<file path="src/rtl/sr_bank_arbiter.sv">
// Round-robin arbiter giving NREQ requesters serialized S/R access to a shared bank of NBITS SR bits.
// One command per IDLE->EXEC->DONE pass; illegal S=R=1 commands are flagged and counted.
//
// state | meaning
// IDLE  | waiting for any req; winner and its command latched on exit
// EXEC  | gnt held for the winner; command applied to q on exit
// DONE  | ack (and err for S=R=1) pulse
module sr_bank_arbiter #(
  parameter int NREQ  = 4,
  parameter int NBITS = 8,
  localparam int IW = $clog2(NBITS),
  localparam int PW = (NREQ > 1) ? $clog2(NREQ) : 1
) (
  input  logic                 clk,
  input  logic                 rst,
  input  logic [NREQ-1:0]      req,
  input  logic [NREQ-1:0]      cmd_s,
  input  logic [NREQ-1:0]      cmd_r,
  input  logic [NREQ*IW-1:0]   cmd_idx,
  input  logic                 clr,
  output logic [NREQ-1:0]      gnt,
  output logic                 ack,
  output logic                 err,
  output logic                 busy,
  output logic [NBITS-1:0]     q,
  output logic [7:0]           err_cnt
);

  typedef enum logic [1:0] {
    IDLE = 2'd0,
    EXEC = 2'd1,
    DONE = 2'd2
  } state_t;

  state_t          state, state_nxt;
  logic [PW-1:0]   ptr;
  logic [PW-1:0]   win;
  logic            win_found;
  logic [PW-1:0]   lat_win;
  logic            lat_s;
  logic            lat_r;
  logic [IW-1:0]   lat_idx;
  logic [NREQ-1:0] gnt_r;

  always_ff @(posedge clk or negedge rst) begin
    if (!rst) begin
      state <= IDLE;
    end else begin
      state <= state_nxt;
    end
  end

  always_comb begin
    state_nxt = state;
    case (state)
      IDLE:    if (|req) state_nxt = EXEC;
      EXEC:    state_nxt = DONE;
      DONE:    state_nxt = IDLE;
      default: state_nxt = IDLE;
    endcase
  end

  always_comb begin
    gnt  = gnt_r;
    ack  = (state == DONE);
    err  = (state == DONE) && lat_s && lat_r;
    busy = (state != IDLE);
  end

  // Search starts just above the last winner so every requester is served within NREQ passes.
  always_comb begin
    win       = ptr;
    win_found = 1'b0;
    for (int k = 1; k <= NREQ; k++) begin
      if (!win_found && req[(int'(ptr) + k) % NREQ]) begin
        win       = PW'((int'(ptr) + k) % NREQ);
        win_found = 1'b1;
      end
    end
  end

  always_ff @(posedge clk or negedge rst) begin
    if (!rst) begin
      ptr     <= PW'(NREQ - 1);
      lat_win <= '0;
      lat_s   <= 1'b0;
      lat_r   <= 1'b0;
      lat_idx <= '0;
      gnt_r   <= '0;
      q       <= '0;
      err_cnt <= 8'd0;
    end else begin
      if (state == IDLE && |req) begin
        lat_win <= win;
        lat_s   <= cmd_s[win];
        lat_r   <= cmd_r[win];
        lat_idx <= cmd_idx[int'(win)*IW +: IW];
        gnt_r   <= {{(NREQ-1){1'b0}}, 1'b1} << win;
      end
      if (state == EXEC) begin
        gnt_r <= '0;
        ptr   <= lat_win;
        if (lat_s && lat_r && err_cnt != 8'hFF) begin
          err_cnt <= err_cnt + 8'd1;
        end
      end
      // clr wins over a coincident command; S=R (00 or 11) leaves the bit alone.
      if (clr) begin
        q <= '0;
      end else if (state == EXEC && lat_s != lat_r) begin
        q[lat_idx] <= lat_s;
      end
    end
  end

endmodule

</file>
<file path="config.mk">
export PLATFORM = asap7
export DESIGN_NAME = sr_bank_arbiter
export DESIGN_NICKNAME = d
export VERILOG_FILES = /design/src/rtl/sr_bank_arbiter.sv
export SDC_FILE = /design/constraint.sdc
export NUM_CORES = 1
export LEC_CHECK = 0
export ABC_AREA = 1
export BUFFER_PORTS_ARGS = -buffer_cell BUFx4_ASAP7_75t_R
export CORE_AREA = 0.5 0.5 11 11.2
export CORNER = WC
export DETAILED_ROUTE_END_ITERATION = 10
export DIE_AREA = 0 0 11.5 11.7
export PLACE_DENSITY_LB_ADDON = 0.05
export SLEW_MARGIN = 20
export SYNTH_ARGS = -nofsm -noshare
export SYNTH_HDL_FRONTEND = slang
export SYNTH_SLANG_ARGS = --single-unit
export TNS_END_PERCENT = 30
</file>
<file path="constraint.sdc">
# times in ps, capacitances in fF
create_clock -name clk -period 690 [get_ports clk]
set_input_delay 69 -clock clk [delete_from_list [all_inputs] [get_ports clk]]
set_output_delay 69 -clock clk [all_outputs]
set_load 0.5 [all_outputs]
</file>
* Word level (Yosys, flattened, before mapping)
Cells that the tools add are included.
Operators by class: $add $sub $neg 5, $mul 1, order comparisons 7, equality and inequality tests 5, shifts and indexed selects 2, muxes and demuxes 32, bitwise gates (word level) 4, reduce and logical (&&, ||, !) cells 23
Operators by type and width (number):
- $lt 3x4->1 const B | 5
- $mux 8 | 2
- $mux 1 | 14
- $bmux 1 s2 | 6
- $shiftx 12x5->3 | 1
- $logic_and 1x1->1 | 10
- $mux 2 | 5
- $add 8x1->8 const B | 1
- $bwmux 8 | 1
- $mux 4 | 2
- $ne 8x8->1 const B | 1
- $reduce_or 2->1 | 4
- $reduce_bool 2->1 | 3
- $add 2x1->2 const B | 2
- $add 2x2->2 const B | 2
- $and 1x1->1 const A | 4
- $mul 2x2->4 const B | 1
- $pmux 2 s2 | 1
- $reduce_or 4->1 | 1
- $shl 1x2->4 const A | 1
- $demux 1 s3 | 1
- $ge 3x1->1 const B | 1
- $logic_not 1->1 | 3
- $lt 2x3->1 const B | 1
- other kinds (6) | 6
Storage, ports and cells: register bits after elaboration 31, input port bits 27, output and inout port bits 23, word-level logic and storage cells 88

* Depth between registers and ports, before layout
Gate-level depths: netlist (run 1).
depth after elaboration 19, mapped depth 10, gate-level depth less buffers 8

* Worst setup path after synthesis (run 1)
No wires, ideal clock.
path type register to register, from register ptr[1], to register lat_idx[1], setup time 36.1 ps, arrival time 350.1 ps, required time 653.9 ps, setup slack 303.8 ps, stages on the path, launching flop included 9, buffers on the path 0, period minus slack after synthesis 386.2 ps, cells stage by stage DFFASRHQNx1 -> INVx2 -> NAND2x1 -> AOI21x1 -> NOR2x2 -> NAND2x2 -> AND3x1 -> NOR2x1 -> AOI21x1
On the way: longest elaborated chain between the ends 16, elaborated cells between the ends (all ways) 31, those cells by class add/sub: 4; mul: 1; shift: 1; mux: 19; reduce/logical: 6
RTL lines:
- start: declaration | RTL line 36 | logic [PW-1:0] ptr;
- start signal: assignment | RTL line 84 | ptr <= PW'(NREQ - 1);
- start signal: assignment | RTL line 102 | ptr <= lat_win;
- $add 2x1->2 | RTL line 75, 76
- $bmux 1 s2 | RTL line 75 | if (!win_found && req[(int'(ptr) + k) % NREQ]) begin
- $mux 1 (not written as such) (2 in a row) | RTL line 75
- $mux 1 | RTL line 75
- $logic_not 1->1 | RTL line 75
- $logic_and 1x1->1 | RTL line 75
- $mux 1 | RTL line 75
- $logic_not 1->1 | RTL line 75
- $logic_and 1x1->1 | RTL line 75
- $mux 1 | RTL line 75
- $logic_not 1->1 | RTL line 75
- $logic_and 1x1->1 | RTL line 75
- $mux 2 (*) | RTL line 75
- $mul 2x2->4 (*) | RTL line 97 | lat_idx <= cmd_idx[int'(win)*IW +: IW];
- $shiftx 12x5->3 (*) | RTL line 97
- end signal: assignment | RTL line 97
- end: declaration | RTL line 42 | logic [IW-1:0] lat_idx;
Every way passes the cells marked *; elsewhere a longest branch is shown, timed or not. The select of a mux whose other input is x is not followed. A chain may end at the register's enable or synchronous reset.

* Worst setup path after layout (run 1)
from register ptr[0], to register lat_s
On the way: longest elaborated chain between the ends 16, elaborated cells between the ends (all ways) 31, those cells by class add/sub: 4; mux: 21; reduce/logical: 6
RTL lines:
- $add 2x1->2 | RTL line 75, 76
- $bmux 1 s2 | RTL line 75
- $mux 1 (not written as such) (2 in a row) | RTL line 75
- $mux 1 | RTL line 75
- $logic_not 1->1 | RTL line 75
- $logic_and 1x1->1 | RTL line 75
- $mux 1 | RTL line 75
- $logic_not 1->1 | RTL line 75
- $logic_and 1x1->1 | RTL line 75
- $mux 1 | RTL line 75
- $logic_not 1->1 | RTL line 75
- $logic_and 1x1->1 | RTL line 75
- $mux 2 (*) | RTL line 75
- $bmux 1 s2 (*) | RTL line 95 | lat_s <= cmd_s[win];
- $mux 1 (not written as such) (*) | RTL line 95
- end signal: assignment | RTL line 95
- end: declaration | RTL line 40 | logic lat_s;
Marks and branches as above.

==> metrics.md, run 1 <==
| Metric | Value |
|---|---|
| Pre-CTS setup slack | `233 ps` |
| WL M4 | `37 um` |
| Setup Fix Bufs, Post-CTS | `0` |
| Design Area, Final | `38.2 sq um` |
| PwrDens | `5780 nW/um^2` |
| Prevailing post-synth register cell | `DFFASRHQNx1` |
| Port-buffer cells | `49` |
| Most frequent cells after synthesis | `INVx1 (45), DFFASRHQNx1 (31), NOR2x1 (28)` |
| Residual DRC | `0` |
| Core area | `110 sq um` |
| Vias in the first global route | `2,022` |
| Register area share after synthesis | `0.393` |
| Hold Vio Cnt, Final | `0` |
| Syn Inst Count | `234` |
| CP required | `739 ps` |
| Synth Area per Inst | `0.128 sq um` |
| M2 Wirelength | `221 um` |
| Result of the run | `finished, final reports clean` |
| CP delay by family, top | `simple AND/OR/NAND/NOR gates` |
| I/O Pins | `50` |
| Seq. cell area | `11.8 sq um` |
| Final setup TNS | `0 ps` |
| Crit. Startpoint | `ptr[0]$_DFFE_PN1P_` |
| Final Max Tran Viols | `0` |
| Die Ht | `11.7 um` |
| CP max stage cell | `DFFASRHQNx1` |
| Synthesized cell area | `29.9 sq um` |
| Fin nets | `338` |
| Max incr delay on CP | `151 ps` |
| Netlist cell types | `25` |
| Wire length on M3 | `274 um` |
| Area Growth Syn to Fin | `27.6%` |
| Area of the die | `135 sq um` |
| CP max FO | `15` |
| Synth top area cells | `DFFASRHQNx1 (39%), AOI21x1 (10%), NOR2x1 (8.2%)` |
| GRT Total Usage | `0.0554` |
| Crit start category | `register` |
| Most common cell in the netlist | `INVx1` |
| Clock skew | `7.20 ps` |
| Total wire length | `554 um` |
| Worst Setup End Kind | `register` |
| # rows | `39` |
| Largest net degree at the start of global routing | `32` |
| Fin crit period | `465 ps` |
| DR WL/cell | `1.42 um` |
| Clock Latency Late Sink | `78 ps` |
| Final Wtd Congestion | `0.484` |
| Yosys warning count | `1` |
| Data arrival, critical path | `514 ps` |
| Flops & latches, synth | `31` |
| First-pass GRT wire length | `939 um` |
| Ant. Diodes | `0` |
| Hpwl dp | `442 um` |
| GRT overflow | `0` |
| Setup violations, final | `0` |
| Tot Pwr | `221 uW` |
| Final worst-path cycle share | `0.674` |
| Share of cells above drive strength 1 | `0.288` |
| Top cell type's share of synthesized area | `0.393` |
| Avg Vias per Cell | `5.31` |
| Filler instances | `576` |
| Starting Density | `0.273` |
| Critical path class | `reg2reg` |
| Worst-path clk slew | `50 ps` |
| RSZ-0062 raised after global routing | `false` |
| Worst reg2reg setup slack | `225 ps` |
| Area of the multi-input gates | `14.6 sq um` |
| FF-to-FF Start | `ptr[0]$_DFFE_PN1P_` |
| Cts bufs inserted | `5` |
| Hold_ws | `25.4 ps` |
| Dpl cell area | `37.3 sq um` |
| Dominant cell type by area after synthesis | `DFFASRHQNx1` |
| Fin worst setup slack | `225 ps` |
| Die width | `11.5 um` |
| Rel. slew slack | `0.580` |
| Antenna viol nets, final | `0` |
| First-pass DRT Iterations | `2` |
| Top layer used by detailed routing | `M5` |
| Asr flop ratio synth | `1.00` |
| H-tree levels | `2` |
| Critical Path Most Common Cell | `AOI21x1` |
| Post-CTS Resized | `0` |
| Routed via count | `2,071` |
| Clock Sinks | `31` |
| CTS tree | `built` |
| Fmax | `2150 MHz` |
| Cell chain of the critical path | `AND2x4, AOI21x1, NOR2x2, NAND2x2, AND3x1, NOR2x1, AOI21x1` |
| Root Driver | `BUFx2` |
| # hold bufs at CTS | `0` |
| Max cap viols | `0` |
| Worst Max-Slew Pin Slew | `134 ps` |
| CTS max path bufs | `2` |
| Lkg Pwr | `0.398 uW` |
| Max IR drop VDD | `1.63 mV` |
| Buf/Inv on CP | `0` |
| Initial drt markers | `20` |
| Hold Crit Class | `in2async` |
-- cells by family after synthesis --
family          count (synthesis)  synth area share
buf+inv                        61             0.119
simple gates                   78             0.244
flops                          31             0.393
other cells                     1           0.00146
xor+xnor                        5            0.0268
compound gates                 58             0.216
-- power by group --
part           internal, uW  switching, uW  total [uW]
combinational          54.4           67.8         123
clock                  14.8           15.2        30.0
sequential             55.1           13.1        68.3
-- per-stage QoR --
stage | utilization | instances
2_1_floorplan | - | 264
3_3_place_gp | 0.340 | 381
3_5_place_dp | 0.340 | 381
4_1_cts | 0.347 | 389
5_1_grt | 0.348 | 390
6_report | 0.348 | 390
-- final cells by class --
cell class	instances	area share
tap	78	0.0595
multi-input combinational	141	0.382
inverter	51	0.0615
clock buffer	7	0.0195
clock inverter	1	0.00191
timing repair buffer	50	0.133
sequential	31	0.308
tie	31	0.0355
-- worst reg2reg max path, delay by kind of cell, from the launching register on --
kind	cells	stage delay, ps
AO/OA/AOI/OAI	2	47
flip-flops	1	151
AND/OR/NAND/NOR	5	239
-- layer usage --
metal | GRT usage | vias to the layer above
M7 | 0 | -
M6 | 0 | 0
M5 | 0.0210 | 0
M4 | 0.0227 | 32
M3 | 0.108 | 83
M2 | 0.120 | 1105
M1 | - | 851
-- sequential cells by signal, indices dropped and copies added, names as in the netlist --
signal,count
lat_win,2
lat_s,1
err_cnt,8
lat_idx,3
q,8
gnt,4
ptr,2
state,2
lat_r,1
-- cells in the final DEF, fill, tap and decap left out, types with 12 or more instances in the layout --
cell	count
AND2x2	15
AO21x1	12
OAI21x1	15
DFFASRHQNx1	31
NOR2x1	28
INVx1	45
AOI21x1	26
BUFx4	49
TIEHIx1	31
-- path summary, 6_finish.rpt --
path / end / cells past startpoint
max: lat_s$_DFFE_PN0P_ / 7
max reg2reg: lat_s$_DFFE_PN0P_ / 7
min reg2reg: gnt[2]$_DFFE_PN0P_ / 2
min: q[6]$_DFFE_PN0P_ / 2
max in group asynchronous: ptr[1]$_DFFE_PN1P_ / 2
min in group clk: lat_idx[1]$_DFFE_PN0P_ / 3
(Power assumes the default switching activity.)
==> run 2, diff against run 1 <==
clock period = 450 ps   (was 690 ps; I/O delays follow)
==> metrics.md, run 2 (same netlist as run 1, synthesis figures left out) <==
| Metric | Value |
|---|---|
| GRT Total Usage | `0.0545` |
| Hold Crit Class | `in2async` |
| Most common cell after layout, fill and taps aside | `BUFx4` |
| Design Area, Final | `38.6 sq um` |
| DR WL/cell | `1.37 um` |
| Critical path class | `reg2reg` |
| Final Wtd Congestion | `0.501` |
| Critical Path Most Common Cell | `AOI21x1` |
| Clock skew | `7.17 ps` |
| Buf/Inv on CP | `1` |
| Worst Setup End Kind | `register` |
| Area of the die | `135 sq um` |
| Hold Vio Cnt, Final | `0` |
| Most frequent cells in the layout | `BUFx4 (49), INVx1 (45), DFFASRHQNx1 (31), TIEHIx1 (31), NOR2x1 (28)` |
| Max IR drop VDD | `2.22 mV` |
| Dpl cell area | `37.6 sq um` |
| Clock Latency Late Sink | `75 ps` |
| Cell Count Post-Placement | `385` |
| Total wire length | `543 um` |
| Max incr delay on CP | `143 ps` |
| Ant. Diodes | `0` |
| Port-buffer cells | `49` |
| Worst-path clk slew | `47 ps` |
| PwrDens | `8830 nW/um^2` |
| M2 Wirelength | `220 um` |
| Logic pwr share | `0.569` |
| Clk pwr share | `0.128` |
| CP max FO | `8` |
| First-pass GRT wire length | `939 um` |
| Filler instances | `598` |
| Largest net degree at the start of global routing | `32` |
| Residual DRC | `0` |
| H-tree levels | `2` |
| Initial drt markers | `25` |
| Die width | `11.5 um` |
| Area of the multi-input gates | `14.6 sq um` |
| Final worst-path cycle share | `0.952` |
| Switching pwr | `146 uW` |
| Pre-CTS setup slack | `22.2 ps` |
| Cts bufs inserted | `5` |
| Root Driver | `BUFx2` |
| Register share of total power | `0.303` |
| Fmax | `2330 MHz` |
| Antenna viol nets, final | `0` |
| Setup violations, final | `0` |
| Starting Density | `0.273` |
| R2r endpoint | `lat_idx[1]$_DFFE_PN0P_` |
| Fin nets | `344` |
| Avg Vias per Cell | `5.15` |
| Crit start category | `register` |
| GRT overflow | `0` |
| WL M4 | `31 um` |
| Fin worst setup slack | `21.7 ps` |
| Result of the run | `finished, final reports clean` |
| Worst reg2reg setup slack | `22 ps` |
| Core area | `110 sq um` |
| FF-to-FF Start | `ptr[0]$_DFFE_PN1P_` |
| Area Growth Syn to Fin | `29.0%` |
| Final setup TNS | `0 ps` |
| Seq. cell area | `11.8 sq um` |
| Rel. slew slack | `0.619` |
| Clock Sinks | `31` |
| Worst Max-Slew Pin Slew | `122 ps` |
| Data arrival, critical path | `475 ps` |
| Wire length on M3 | `271 um` |
| Cell chain of the critical path | `NAND2x1, AOI21x1, NOR2x2, NAND2x2, BUFx3, AOI21x1, OAI21x1, AOI21x1` |
| CP required | `497 ps` |
| Non-Filler Instances | `396` |
| Share of cells above drive strength 1 | `0.302` |
| Switching portion of total power | `0.429` |
| Internal power | `194 uW` |
| Die Ht | `11.7 um` |
| Routed via count | `2,039` |
| Vias in the first global route | `2,071` |
| First-pass DRT Iterations | `2` |
| Max cap viols | `0` |
| Hpwl dp | `443 um` |
| Final Max Tran Viols | `0` |
| CP max stage cell | `DFFASRHQNx1` |
| CTS max path bufs | `2` |
| I/O Pins | `50` |
| CTS tree | `built` |
| Hold_ws | `2.28 ps` |
| R2R depth | `8` |
| CP delay by family, top | `flip-flops` |
| Fin crit period | `428 ps` |
| # rows | `39` |
| Lkg Pwr | `0.403 uW` |
==> run 2: changes by cell type in the layout (fill, tap and decap cells not counted) <==
cell / before / now
INVx3: 1 / 0
BUFx10: 1 / 0
BUFx8: 1 / 2
BUFx2: 6 / 12
BUFx3: 0 / 1
==> run 2: area by class of cell <==
class,count,share of cell area
multi-input combinational,141,0.378
sequential,31,0.304
timing repair buffer,56,0.143
inverter,51,0.0608
tap,78,0.0589
tie,31,0.0351
clock buffer,8,0.0204
==> run 2: routing by layer <==
metal  track usage  up-vias  part of all wire
M1               -      863                 -
M2           0.119     1078              0.41
M3           0.110       67              0.50
M4          0.0227       31             0.057
M5          0.0161        0             0.033
M6               0        0                 0
M7               0        -                 0
==> run 2: worst max-delay path by stage <==
stage                       startpoint                     end  slack [ps]  cells past startpoint
global route        ptr[0]$_DFFE_PN1P_  lat_idx[1]$_DFFE_PN0P_      -0.008                      8
floorplan           ptr[1]$_DFFE_PN1P_  lat_idx[1]$_DFFE_PN0P_          64                      8
detailed placement  ptr[1]$_DFFE_PN1P_  lat_idx[0]$_DFFE_PN0P_          22                      8
global placement    ptr[1]$_DFFE_PN1P_  lat_idx[2]$_DFFE_PN0P_          24                      8
CTS                 ptr[1]$_DFFE_PN1P_  lat_idx[0]$_DFFE_PN0P_          15                      8
finish              ptr[0]$_DFFE_PN1P_  lat_idx[1]$_DFFE_PN0P_          22                      8
==> run 2: repair_timing <==
| item | 4_1_cts | 5_1_grt |
|---|---|---|
| hold endpoints to repair | 29 | 1 |
| setup buffers | 0 | 1 |
| endpoints found under the setup margin | 0 | 4 |
| gates resized for setup | 0 | 0 |
| hold buffers | 1 | 1 |
==> run 2: per-stage QoR <==
stage	utilization	power [uW]
final	0.352	341
after CTS	0.351	346
after global routing	0.352	362
after floorplan	-	269
after global placement	0.343	301
after detailed placement	0.343	301
==> run 2: worst register-to-register path, stage by stage (launching register included) <==
cell         delay, ps
DFFASRHQNx1        143
NAND2x1             49
AOI21x1             28
NOR2x2              32
NAND2x2             32
BUFx3               50
AOI21x1             26
OAI21x1             23
AOI21x1             18
==> run 2: power groups by stage <==
stage                     clock network, uW  logic, uW  registers (uW)
after floorplan                           0        167             102
after global placement                    0        195             106
after detailed placement                  0        195             106
after CTS                              45.3        196             105
after global routing                   47.1        209             106
final                                  43.6        194             103
